==> config.mk <==
export PLATFORM = asap7
export DESIGN_NAME = load_aligner
export DESIGN_NICKNAME = d
export VERILOG_FILES = /design/src/rtl/load_aligner.sv
export SDC_FILE = /design/constraint.sdc
export NUM_CORES = 1
export LEC_CHECK = 0
export ABC_AREA = 0
export CORE_UTILIZATION = 57
export CORNER = WC
export CTS_BUF_LIST = BUFx16f_ASAP7_75t_R
export CTS_CLUSTER_SIZE = 8
export DETAILED_ROUTE_END_ITERATION = 7
export DONT_BUFFER_PORTS = 1
export PLACE_DENSITY = 0.82
export REMOVE_ABC_BUFFERS = 1
export SYNTH_ARGS = -nofsm -noshare
export SYNTH_HDL_FRONTEND = slang
export SYNTH_SLANG_ARGS = --single-unit
==> constraint.sdc <==
# times in ps, capacitances in fF
create_clock -name clk -period 420 [get_ports clk]
set_clock_uncertainty 20 [all_clocks]
set_input_delay 84 -clock clk [delete_from_list [all_inputs] [get_ports clk]]
set_output_delay 84 -clock clk [all_outputs]
set_load 2 [all_outputs]
==> src/rtl/load_aligner.sv <==
// Load data aligner: selects, extends and merges a raw memory word into the
// destination register value for byte/half/word/LWL/LWR/LWU/LD loads.
module load_aligner #(
    parameter int DATA_W     = 32,
    parameter bit BIG_ENDIAN = 1'b0,
    parameter int TAG_W      = 5,
    localparam int AW        = $clog2(DATA_W / 8)
) (
    input  logic              clk,
    input  logic              rst,
    input  logic              flush,
    input  logic              in_valid,
    output logic              in_ready,
    input  logic [2:0]        in_op,
    input  logic [AW-1:0]     in_addr,
    input  logic [DATA_W-1:0] in_mem,
    input  logic [DATA_W-1:0] in_old,
    input  logic [TAG_W-1:0]  in_tag,
    output logic              out_valid,
    input  logic              out_ready,
    output logic [DATA_W-1:0] out_data,
    output logic [TAG_W-1:0]  out_tag,
    output logic              out_misalign
);

    localparam logic [2:0] OP_LB  = 3'd0;
    localparam logic [2:0] OP_LBU = 3'd1;
    localparam logic [2:0] OP_LH  = 3'd2;
    localparam logic [2:0] OP_LHU = 3'd3;
    localparam logic [2:0] OP_LW  = 3'd4;
    localparam logic [2:0] OP_LWL = 3'd5;
    localparam logic [2:0] OP_LWR = 3'd6;
    localparam logic [2:0] OP_LD  = 3'd7;

    localparam logic [DATA_W-1:0] LO_WORD = DATA_W'(32'hFFFF_FFFF);

    // Handshake: a transfer happens on a rising edge where valid & ready are
    // both high; valid and its payload hold until that edge, ready may depend
    // combinationally on downstream ready.
    logic [AW-1:0] b;
    logic [2:0]    b3;
    logic          lane;
    logic [7:0]    sel_byte;
    logic [15:0]   sel_half;
    logic [31:0]   sel_word;
    logic          in_ld;
    logic          in_mis;
    logic          s2_free;

    logic              s1_valid;
    logic [2:0]        s1_op;
    logic [1:0]        s1_k;
    logic              s1_mis;
    logic              s1_ld;
    logic [7:0]        s1_byte;
    logic [15:0]       s1_half;
    logic [31:0]       s1_word;
    logic [DATA_W-1:0] s1_mem;
    logic [DATA_W-1:0] s1_old;
    logic [TAG_W-1:0]  s1_tag;

    logic [31:0]       lwl_word;
    logic [31:0]       lwr_word;
    logic [DATA_W-1:0] res;

    assign b        = in_addr ^ {AW{BIG_ENDIAN}};
    assign b3       = 3'(b);
    assign lane     = (DATA_W == 64) ? b3[2] : 1'b0;
    assign sel_byte = 8'(in_mem >> {b, 3'b000});
    assign sel_half = 16'(in_mem >> {b[AW-1:1], 4'b0000});
    assign sel_word = 32'(in_mem >> {lane, 5'b00000});
    assign in_ld    = (DATA_W == 64) && (in_op == OP_LD) && (in_addr == '0);

    always_comb begin
        in_mis = 1'b0;
        case (in_op)
            OP_LH, OP_LHU: in_mis = in_addr[0];
            OP_LW, OP_LD:  in_mis = (in_addr[1:0] != 2'b00);
            default:       in_mis = 1'b0;
        endcase
    end

    assign s2_free  = !out_valid || out_ready;
    assign in_ready = !rst && (!s1_valid || s2_free);

    // LWL shifts the low k+1 memory bytes to the top; LWR shifts the high
    // 4-k bytes to the bottom; the untouched bytes come from the old value.
    always_comb begin
        lwl_word = (s1_word << {~s1_k, 3'b000})
                 | (s1_old[31:0] & (32'h00FF_FFFF >> {s1_k, 3'b000}));
        lwr_word = (s1_word >> {s1_k, 3'b000})
                 | (s1_old[31:0] & ~(32'hFFFF_FFFF >> {s1_k, 3'b000}));
        res = '0;
        case (s1_op)
            OP_LB:   res = DATA_W'($signed(s1_byte));
            OP_LBU:  res = DATA_W'(s1_byte);
            OP_LH:   res = DATA_W'($signed(s1_half));
            OP_LHU:  res = DATA_W'(s1_half);
            OP_LW:   res = DATA_W'($signed(s1_word));
            OP_LWL:  res = DATA_W'($signed(lwl_word));
            OP_LWR:  res = (DATA_W == 64 && s1_k != 2'b00)
                         ? ((s1_old & ~LO_WORD) | DATA_W'(lwr_word))
                         : DATA_W'($signed(lwr_word));
            OP_LD:   res = s1_ld ? s1_mem : DATA_W'(s1_word);
            default: res = '0;
        endcase
        if (s1_mis) begin
            res = '0;
        end
    end

    always_ff @(posedge clk) begin
        if (rst) begin
            s1_valid     <= 1'b0;
            out_valid    <= 1'b0;
            out_data     <= '0;
            out_tag      <= '0;
            out_misalign <= 1'b0;
        end else if (flush) begin
            s1_valid  <= 1'b0;
            out_valid <= 1'b0;
        end else begin
            if (s2_free) begin
                out_valid <= s1_valid;
                if (s1_valid) begin
                    out_data     <= res;
                    out_tag      <= s1_tag;
                    out_misalign <= s1_mis;
                end
            end
            if (in_ready) begin
                s1_valid <= in_valid;
                if (in_valid) begin
                    s1_op   <= in_op;
                    s1_k    <= b3[1:0];
                    s1_mis  <= in_mis;
                    s1_ld   <= in_ld;
                    s1_byte <= sel_byte;
                    s1_half <= sel_half;
                    s1_word <= sel_word;
                    s1_mem  <= in_mem;
                    s1_old  <= in_old;
                    s1_tag  <= in_tag;
                end
            end
        end
    end

endmodule

After elaboration in Yosys (flattened, before gate mapping)
Cells that the tools add are included.
{ "classes": {"n_eq_ne": 11, "shifts": 6, "muxes": 3, "bitwise": 8, "n_reduce_logical": 14} }
{ "op_table": {"columns": ["cell", "count"], "rows": [
  ["one-hot mux 32 bit (7 select lines)", 1],
  ["bitwise AND 32 bit", 2],
  ["bitwise OR 32 bit", 2],
  ["two-way mux 32 bit", 1],
  ["inverter 32 bit", 1],
  ["left shift 32 x 5 -> 32 bit", 1],
  [">> shifter 24 x 5 -> 32 bit, first input constant", 1],
  [">> shifter 32 x 5 -> 16 bit", 1],
  [">> shifter 32 x 5 -> 32 bit", 1],
  [">> shifter 32 x 5 -> 32 bit, first input constant", 1],
  [">> shifter 32 x 5 -> 8 bit", 1],
  ["equality test 3 bit, second input constant", 6],
  ["equality test 3 x 2 -> 1 bit, second input constant", 4],
  ["OR reduction 2 bit", 4],
  ["AND reduction 4 bit", 1],
  ["equality test 3 x 1 -> 1 bit, second input constant", 1],
  ["zero test 1 bit", 3],
  ["zero test 3 bit", 1],
  ["AND reduction 3 bit", 1],
  ["logical OR 1 bit", 2],
  ["inverter 1 bit", 2],
  ["inverter 2 bit", 1],
  ["one-hot mux 1 bit (2 select lines)", 1],
  ["nonzero test 2 bit", 1],
  ["logical AND 1 bit", 1]
]} }
{ "word_totals": {"ff_bits": 139, "in_bits": 79, "output_inout_bits": 40, "elab_cells": 55} }

Depth between registers and ports, before layout
Gate-level depths: netlist of run 1.
{ "logic_depth": {"depth_word": 6, "ltp_mapped": 9, "mapped_depth_nobuf": 6} }

Least setup slack after synthesis of run 1
No wires, ideal clock.
{ "synth_timing": {"kind": "reg-to-reg", "start": "reg s1_op[0]", "end": "reg out_data[7]", "setup_time_ps": 29.9, "arrival_time_ps": 365.4, "slack_ps": 4.7, "stages_incl_launch_ff": 7, "path_buffers": 1, "cell_sequence": "DFFHQNx1 > XOR2x2 > OR2x6 > BUFx12f > OA222x2 > OA211x2 > AOI211x1"} }
{ "synth_via": {"elab_chain_len": 4} }
{ "synth_rtl": {"columns": ["element", "line", "text"], "rows": [
  ["start: declaration", "51", "logic [2:0] s1_op;"],
  ["start signal: assignment", "134", "s1_op <= in_op;"],
  ["equality test 3 bit", "94", "case (s1_op)"],
  ["OR reduction 2 bit (no source line)", null, null],
  ["one-hot mux 32 bit (7 select lines) (*)", "94", null],
  ["two-way mux 32 bit (*)", "107", "if (s1_mis) begin"],
  ["end signal: assignment", "126", "out_data <= res;"],
  ["end: declaration", "21", "output logic [DATA_W-1:0] out_data,"]
]} }
Mark *: on every way between the ends. The rest lies on a longest branch, timed or not.
A chain may end at the register's enable or synchronous reset.

Worst setup path after layout of run 1
{ "layout_timing": {"start": "reg s1_k[0]", "end": "reg out_data[26]"} }
{ "layout_via": {"elab_chain_len": 6} }
{ "layout_rtl": {"columns": ["element", "line", "text"], "rows": [
  ["start: declaration", "52", "logic [1:0] s1_k;"],
  ["start signal: assignment", "135", "s1_k <= b3[1:0];"],
  [">> shifter 32 x 5 -> 32 bit", "92", "| (s1_old[31:0] & ~(32'hFFFF_FFFF >> {s1_k, 3'b000}));"],
  ["inverter 32 bit", "92", null],
  ["bitwise AND 32 bit", "92", null],
  ["bitwise OR 32 bit", "92", null],
  ["one-hot mux 32 bit (7 select lines) (*)", "94", null],
  ["two-way mux 32 bit (*)", "107", null]
]} }
Marks and branches as above.

==> out/qor.csv, run 1 <==
metric,value,unit
#FFs+latches synth,139,
crit share post-route,103,%
Core Footprint,190,µm²
initial cell density of the core,57.7,%
Flop pwr share,36.9,%
Final setup viols,6,
CTS max path bufs,2,
drt total wl,2700,µm
antenna fix cells,0,
Placer Congestion,0.599,
critical path startpoint category,flip-flop,
switching pwr,320,µW
H-tree lvl count,4,
multi-input logic area,57.7,µm²
crit-path leading delay family,compound AO/OA/AOI/OAI gates,
DR iter-0 viols,253,
Seq. cell area,40.6,µm²
DRC violations left,0,
full die area,252,µm²
Synth Area per Inst,0.122,µm²
DR vias/cell,7.90,
clock buffer count from CTS,17,
Setup WS pre-CTS,-2.47,ps
CP max stage delay,127,ps
R2R cell count,5,
Critical Path Stages,5,
f_max,2320,MHz
DP HPWL,1880,µm
max_cap viols,0,
largest net degree at the start of global routing,44,
M2 WL,887,µm
synth warn,1,
Sink Count,139,
drt first pass iters,4,
Max VDD drop,3870,µV
failing checks,negative setup slack,
GRT Total Usage,12.7,%
Post-Syn Area,110,µm²
Vias,8457,
Port Buf Inserts,0,
status,"complete, but fails checks",
WL M3,1330,µm
max layer used,M5,
"Arr. time, crit path",483,ps
# fillers,943,
grt total ovfl,0,
Hold Crit Depth,2,
Nets,1035,
relative slew slack,55.5,%
required time of the critical path,471,ps
Final min period,431,ps
ratio of cells with drive above 1 in the final layout,36.5,%
Rows,51,
Skew-Pair Late Insertion Delay,82,ps
Hold WS,6.54,ps
Clock transition at path regs,17,ps
crit path cell chain,"AND2x4, OR3x1, OA211x2, AO221x1, AO221x1",
cell repeated most along the worst path,AO221x1,
part of the Yosys area used for sequential elements,36.9,%
"Hold Vio Cnt, Final",0,
vias in the first global route,7679,
first-pass GRT wire length,3970,µm
Worst Path Buf+Inv,0,
CTS tree,built,
Area Growth Syn to Fin,14.2,%
Power Density,8950,mW/mm²
clock power share,35.0,%
Worst setup EP type,flip-flop,
max-slew violation count,0,
net switching fraction of the power,28.5,%
combinational group share of total power,28.0,%
Leak,1.60,µW
Crit Path Class,flip-flop to flip-flop,
CP Max Fanout,8,
Crit-path slowest cell,DFFHQNx3,
Routed WL per cell,2.53,µm
Routed Antenna Nets,0,
clk root buf,BUFx16f,
Tot Pwr,1120,µW
Die X,15.9,µm
Ports,119,
RSZ-0062 raised after global routing,yes,
slew of the pin with the lowest slew margin,142,ps
die height,15.9,µm
worst min path class,primary input to flip-flop,
routed wl M4,398,µm
internal power,800,µW
Yosys cell types,35,
cells after synthesis,903,
Setup WS post-layout,-11.2,ps
TNS Setup,-41.8,ps
## cell usage after synthesis
| cell type | n | share of area, % |
|---|---|---|
| DFFHQNx1 | 139 | 37 |
| AO21x1 | 126 | 10 |
| INVx1 | 116 | 4.6 |
| OA211x2 | 82 | 8.7 |
| AND2x2 | 72 | 5.7 |
| NAND2x1 | 59 | 4.7 |
| BUFx2 | 54 | 3.6 |
| NOR2x1 | 46 | 3.7 |
| OA21x2 | 30 | 2.8 |
| OR3x1 | 20 | 1.6 |
| AOI21x1 | 19 | 2.0 |
| BUFx3 | 16 | 1.3 |
| OAI21x1 | 15 | 1.6 |
| AO221x1 | 14 | 1.9 |
| AO32x1 | 13 | 1.4 |
| AND3x1 | 12 | 0.96 |
| OAI22x1 | 12 | 1.6 |
| OR4x1 | 11 | 1.0 |
| AOI22x1 | 7 | 0.93 |
| BUFx6f | 6 | 0.80 |
| OR2x2 | 5 | 0.40 |
| AND4x1 | 4 | 0.37 |
| BUFx4f | 4 | 0.43 |
| INVx2 | 4 | 0.21 |
| AOI221x1 | 3 | 0.56 |
| NAND3x1 | 3 | 0.44 |
| AO22x1 | 2 | 0.24 |
| AOI211x1 | 2 | 0.32 |
| AO211x2 | 1 | 0.21 |
| BUFx12f | 1 | 0.24 |
| NOR3x1 | 1 | 0.15 |
| OA222x2 | 1 | 0.16 |
| OR2x6 | 1 | 0.16 |
| XNOR2x2 | 1 | 0.15 |
| XOR2x2 | 1 | 0.15 |
## power by group through the flow
| stage | registers (µW) | clock network, µW | logic [µW] |
|---|---|---|---|
| 3_5_place_dp | 420 | 0 | 284 |
| 4_1_cts | 413 | 394 | 294 |
| 2_1_floorplan | 430 | 0 | 223 |
| 5_1_grt | 416 | 407 | 326 |
| 3_3_place_gp | 419 | 0 | 281 |
| 6_report | 414 | 393 | 315 |
## sequential cells by signal, summed over array words and instances (netlist names)
name          count
out_data         32
s1_k              2
s1_half          16
s1_old           32
s1_mis            1
s1_byte           8
s1_tag            5
s1_op             3
out_tag           5
s1_valid          1
s1_mem           32
out_misalign      1
out_valid         1
## area by class of cell
| type | count | share of cell area (%) |
|---|---|---|
| Multi-Input combinational cell | 564 | 46.0 |
| Sequential cell | 139 | 32.4 |
| Clock inverter | 11 | 0.477 |
| Inverter | 120 | 4.26 |
| Clock buffer | 20 | 5.12 |
| Timing Repair Buffer | 114 | 9.33 |
| Tap cell | 102 | 2.37 |
## final timing paths
path | startpoint | to | slack (ps)
setup / recovery | s1_k[0]$_DFFE_PP_ | out_data[26]$_SDFFE_PP0P_ | -11
hold / removal | flush | s1_valid$_SDFFE_PP0P_ | 7
setup reg to reg | s1_k[0]$_DFFE_PP_ | out_data[26]$_SDFFE_PP0P_ | -11
hold reg to reg | out_data[9]$_SDFFE_PP0P_ | out_data[9]$_SDFFE_PP0P_ | 59
## routing by layer
layer	track usage [%]	vias up
M1	-	3187
M2	27.6	4462
M3	26.2	710
M4	4.83	98
M5	3.32	0
M6	0	0
M7	0	-
## timing repair
action | CTS | global route
hold buffers | 26 | 0
hold endpoints to repair | 26 | 0
pin swaps | 1 | 12
resized for setup | 12 | 36
cloned | 0 | 5
setup endpoints to repair | 16 | 44
setup buffers | 1 | 8
## stage by stage
step | cell area (µm²) | cells | utilization [%]
finish | 125 | 1070 | 65.8
global route | 125 | 1070 | 65.8
CTS | 123 | 1057 | 64.4
detailed placement | 113 | 999 | 59.3
global placement | 113 | 999 | 59.3
floorplan | 103 | 822 | -
## cells by family after synthesis
| kind of cell | share of synthesized area (%) |
|---|---|
| xor gates and xnor gates | 0.292 |
| and+or+nand+nor | 19.2 |
| buffers and inverters | 11.2 |
| DFF | 36.9 |
| AOI/OAI and AO/OA | 32.4 |
## cell usage in the layout, fill, tap and decap left out, drive strengths merged, types with 14 or more instances in the layout
cell,instances
OAI21,15
INV,131
AO21,126
OA211,82
AND2,72
AOI21,19
OR3,20
AO221,14
NOR2,46
DFFHQN,139
OA21,30
NAND2,59
BUF,134
(Power assumes the default switching activity.)
==> inputs of run 2 (changes only) <==
--- a/config.mk
+++ b/config.mk
@@ -12,8 +12,11 @@
 export CTS_CLUSTER_SIZE = 8
 export DETAILED_ROUTE_END_ITERATION = 7
 export DONT_BUFFER_PORTS = 1
+export GPL_TIMING_DRIVEN = 0
 export PLACE_DENSITY = 0.82
 export REMOVE_ABC_BUFFERS = 1
+export SETUP_SLACK_MARGIN = 2.0
+export SLEW_MARGIN = 25
 export SYNTH_ARGS = -nofsm -noshare
 export SYNTH_HDL_FRONTEND = slang
 export SYNTH_SLANG_ARGS = --single-unit
==> out/qor.csv, run 2 (synthesized netlist as in run 1, its figures left out) <==
metric,value,unit,change
drt first pass iters,4,,unchanged
vias in the first global route,8319,,+8.3%
Setup WS post-layout,-58.5,ps,-47.3 ps
status,"complete, but fails checks",,
Clock transition at path regs,16,ps,about the same
Finished Layout Cells,1152,,+7.7%
routed wl M4,510,µm,+28%
placed cells,965,,-3.4%
CTS tree,built,,
initial cell density of the core,57.7,%,unchanged
Sink Count,139,,unchanged
crit path cell chain,"NOR2x1, AO21x1, INVx2, AND3x4, BUFx12f, BUFx12f, BUFx12f, BUFx12f, BUFx12f, OA211x2, AOI21x1",,
M2 WL,957,µm,+7.9%
die height,15.9,µm,unchanged
Final min period,478,ps,+47.3 ps
largest net degree at the start of global routing,36,,-18%
WL M3,1670,µm,+26%
critical path startpoint category,flip-flop,,
Crit-path slowest cell,DFFHQNx1,,
grt total ovfl,0,,unchanged
Core Footprint,190,µm²,unchanged
DR iter-0 viols,233,,-7.9%
Skew-Pair Late Insertion Delay,82,ps,about the same
max_cap viols,0,,unchanged
cell repeated most along the worst path,BUFx12f,,
antenna fix cells,0,,unchanged
ratio of cells with drive above 1 in the final layout,43.9,%,+7.4 points
"Hold Vio Cnt, Final",0,,unchanged
R2R cell count,11,,+6
first-pass GRT wire length,4500,µm,+13%
GRT Total Usage,14.7,%,+2.0 points
"Arr. time, crit path",516,ps,+34 ps
Nets,1116,,+7.8%
Die X,15.9,µm,unchanged
Routed WL per cell,2.89,µm,+14%
Ports,119,,unchanged
f_max,2090,MHz,-9.9%
RSZ-0062 raised after global routing,yes,,
Placer Congestion,0.563,,-6.0%
Routed Antenna Nets,0,,unchanged
Hold Path End,s1_valid$_SDFFE_PP0P_,,
CP max stage delay,86,ps,-42 ps
Area Growth Syn to Fin,29.9,%,
Vias,9571,,+13%
clk root buf,BUFx16f,,
"most common cell after layout, fill and taps aside",DFFHQNx1,,
CTS max path bufs,2,,unchanged
DR vias/cell,8.31,,+5.1%
r2r setup slk,-58,ps,-47 ps
hold_sp,flush,,
required time of the critical path,458,ps,-14 ps
Reg-to-Reg Start,out_valid$_SDFFE_PP0P_,,
Top Registers,"out_data: 32 flops, s1_mem: 32 flops, s1_old: 32 flops",,
H-tree lvl count,4,,unchanged
Port Buf Inserts,0,,unchanged
relative slew slack,22.3,%,-33 points
crit share post-route,114,%,+11 points
drt total wl,3330,µm,+23%
Power Density,8280,mW/mm²,-7.5%
slew of the pin with the lowest slew margin,249,ps,+106 ps
clock buffer count from CTS,17,,unchanged
Crit Reg-Reg Endpoint,s1_half[11]$_DFFE_PP_,,
max-slew violation count,0,,unchanged
Final setup viols,123,,+117
Seq. cell area,40.6,µm²,+0.11%
worst min path class,primary input to flip-flop,,
post-place instance area,111,µm²,-1.5%
full die area,252,µm²,unchanged
CP Max Fanout,7,,-1
Hold Crit Depth,2,,unchanged
Worst setup EP type,flip-flop,,
DP HPWL,1800,µm,-4.4%
DRC violations left,0,,unchanged
Rows,51,,unchanged
# fillers,707,,-25%
Max VDD drop,3840,µV,-0.94%
Crit Path Class,flip-flop to flip-flop,,
"Non-Filler Cell Area, Final",143,µm²,+14%
Leak,2.09,µW,+30%
failing checks,negative setup slack,,
multi-input logic area,60.0,µm²,+4.0%
most frequent cells in the layout,"DFFHQNx1 (135), AO21x1 (126), INVx1 (117)",,
## run 2: changes by cell type in the layout (fill, tap and decap cells not counted), moves of 3 or more
cell / change
BUFx12f: +38
AND3x4: +3
AND2x4: +14
NAND2x2: +11
NAND2x1: -11
NOR2x2: +4
BUFx6f: +17
AND3x1: -3
BUFx4f: +6
NOR2x1: -4
BUFx3: +3
AND2x2: -14
BUFx2: +13
## run 2: where the power goes
group / leakage (µW) / internal [µW] / switching (µW)
registers: 0.407 / 378 / 37.5
logic: 1.54 / 210 / 178
clock network: 0.136 / 235 / 140
## run 2: how the worst max path moves through the flow
stage	start	endpoint	slack, ps
after floorplan	out_valid$_SDFFE_PP0P_	s1_mis$_SDFFCE_PN0P_	-460
after global placement	out_valid$_SDFFE_PP0P_	s1_mis$_SDFFCE_PN0P_	-632
after detailed placement	s1_op[2]$_DFFE_PP_	out_data[12]$_SDFFE_PP0P_	-208
after CTS	out_valid$_SDFFE_PP0P_	s1_half[14]$_DFFE_PP_	-39
after global routing	out_valid$_SDFFE_PP0P_	s1_byte[3]$_DFFE_PP_	-62
final	out_valid$_SDFFE_PP0P_	s1_half[11]$_DFFE_PP_	-58
## run 2: metrics by stage
step / TNS [ps] / setup slack, ps / hold slack (ps) / total power, µW / util (%)
final: -3100 / -58.5 / 1.62 / 1180 / 74.9
after detailed placement: -12284 / -208 / 56.5 / 692 / 58.5
after floorplan: -53340 / -460 / 54.4 / 653 / -
after CTS: -1171 / -38.9 / 2.56 / 1140 / 71.2
after global routing: -3569 / -62.4 / 1.86 / 1200 / 74.9
after global placement: -74174 / -632 / 56.0 / 690 / 55.6
## run 2: critical path: cells and delay by family, from the launching register on
family          cells  cell delay, ps
flops               1              86
buf+inv             6             156
compound gates      3             114
simple gates        2              71
## run 2: timing repair
action,CTS,global route
pin swaps,54,43
endpoints found under the hold margin,26,0
resized for setup,167,87
setup endpoints to repair,120,123
hold buffers,26,0
cloned,15,3
setup buffers,87,36
## run 2: cell type report
type                            count  area share, %
Timing Repair inverter              1         0.0818
Multi-Input combinational cell    564           42.1
Timing Repair Buffer              194           18.7
Tap cell                          102           2.09
Inverter                          120           3.94
Clock buffer                       18           4.05
Sequential cell                   139           28.5
Clock inverter                     14          0.552
## run 2: per-layer routing
layer	global-route usage, %	share of wire (%)
M7	0.0916	0.15
M6	0.179	0.12
M5	4.75	5.3
M4	5.88	15
M3	31.2	50
M2	29.6	29
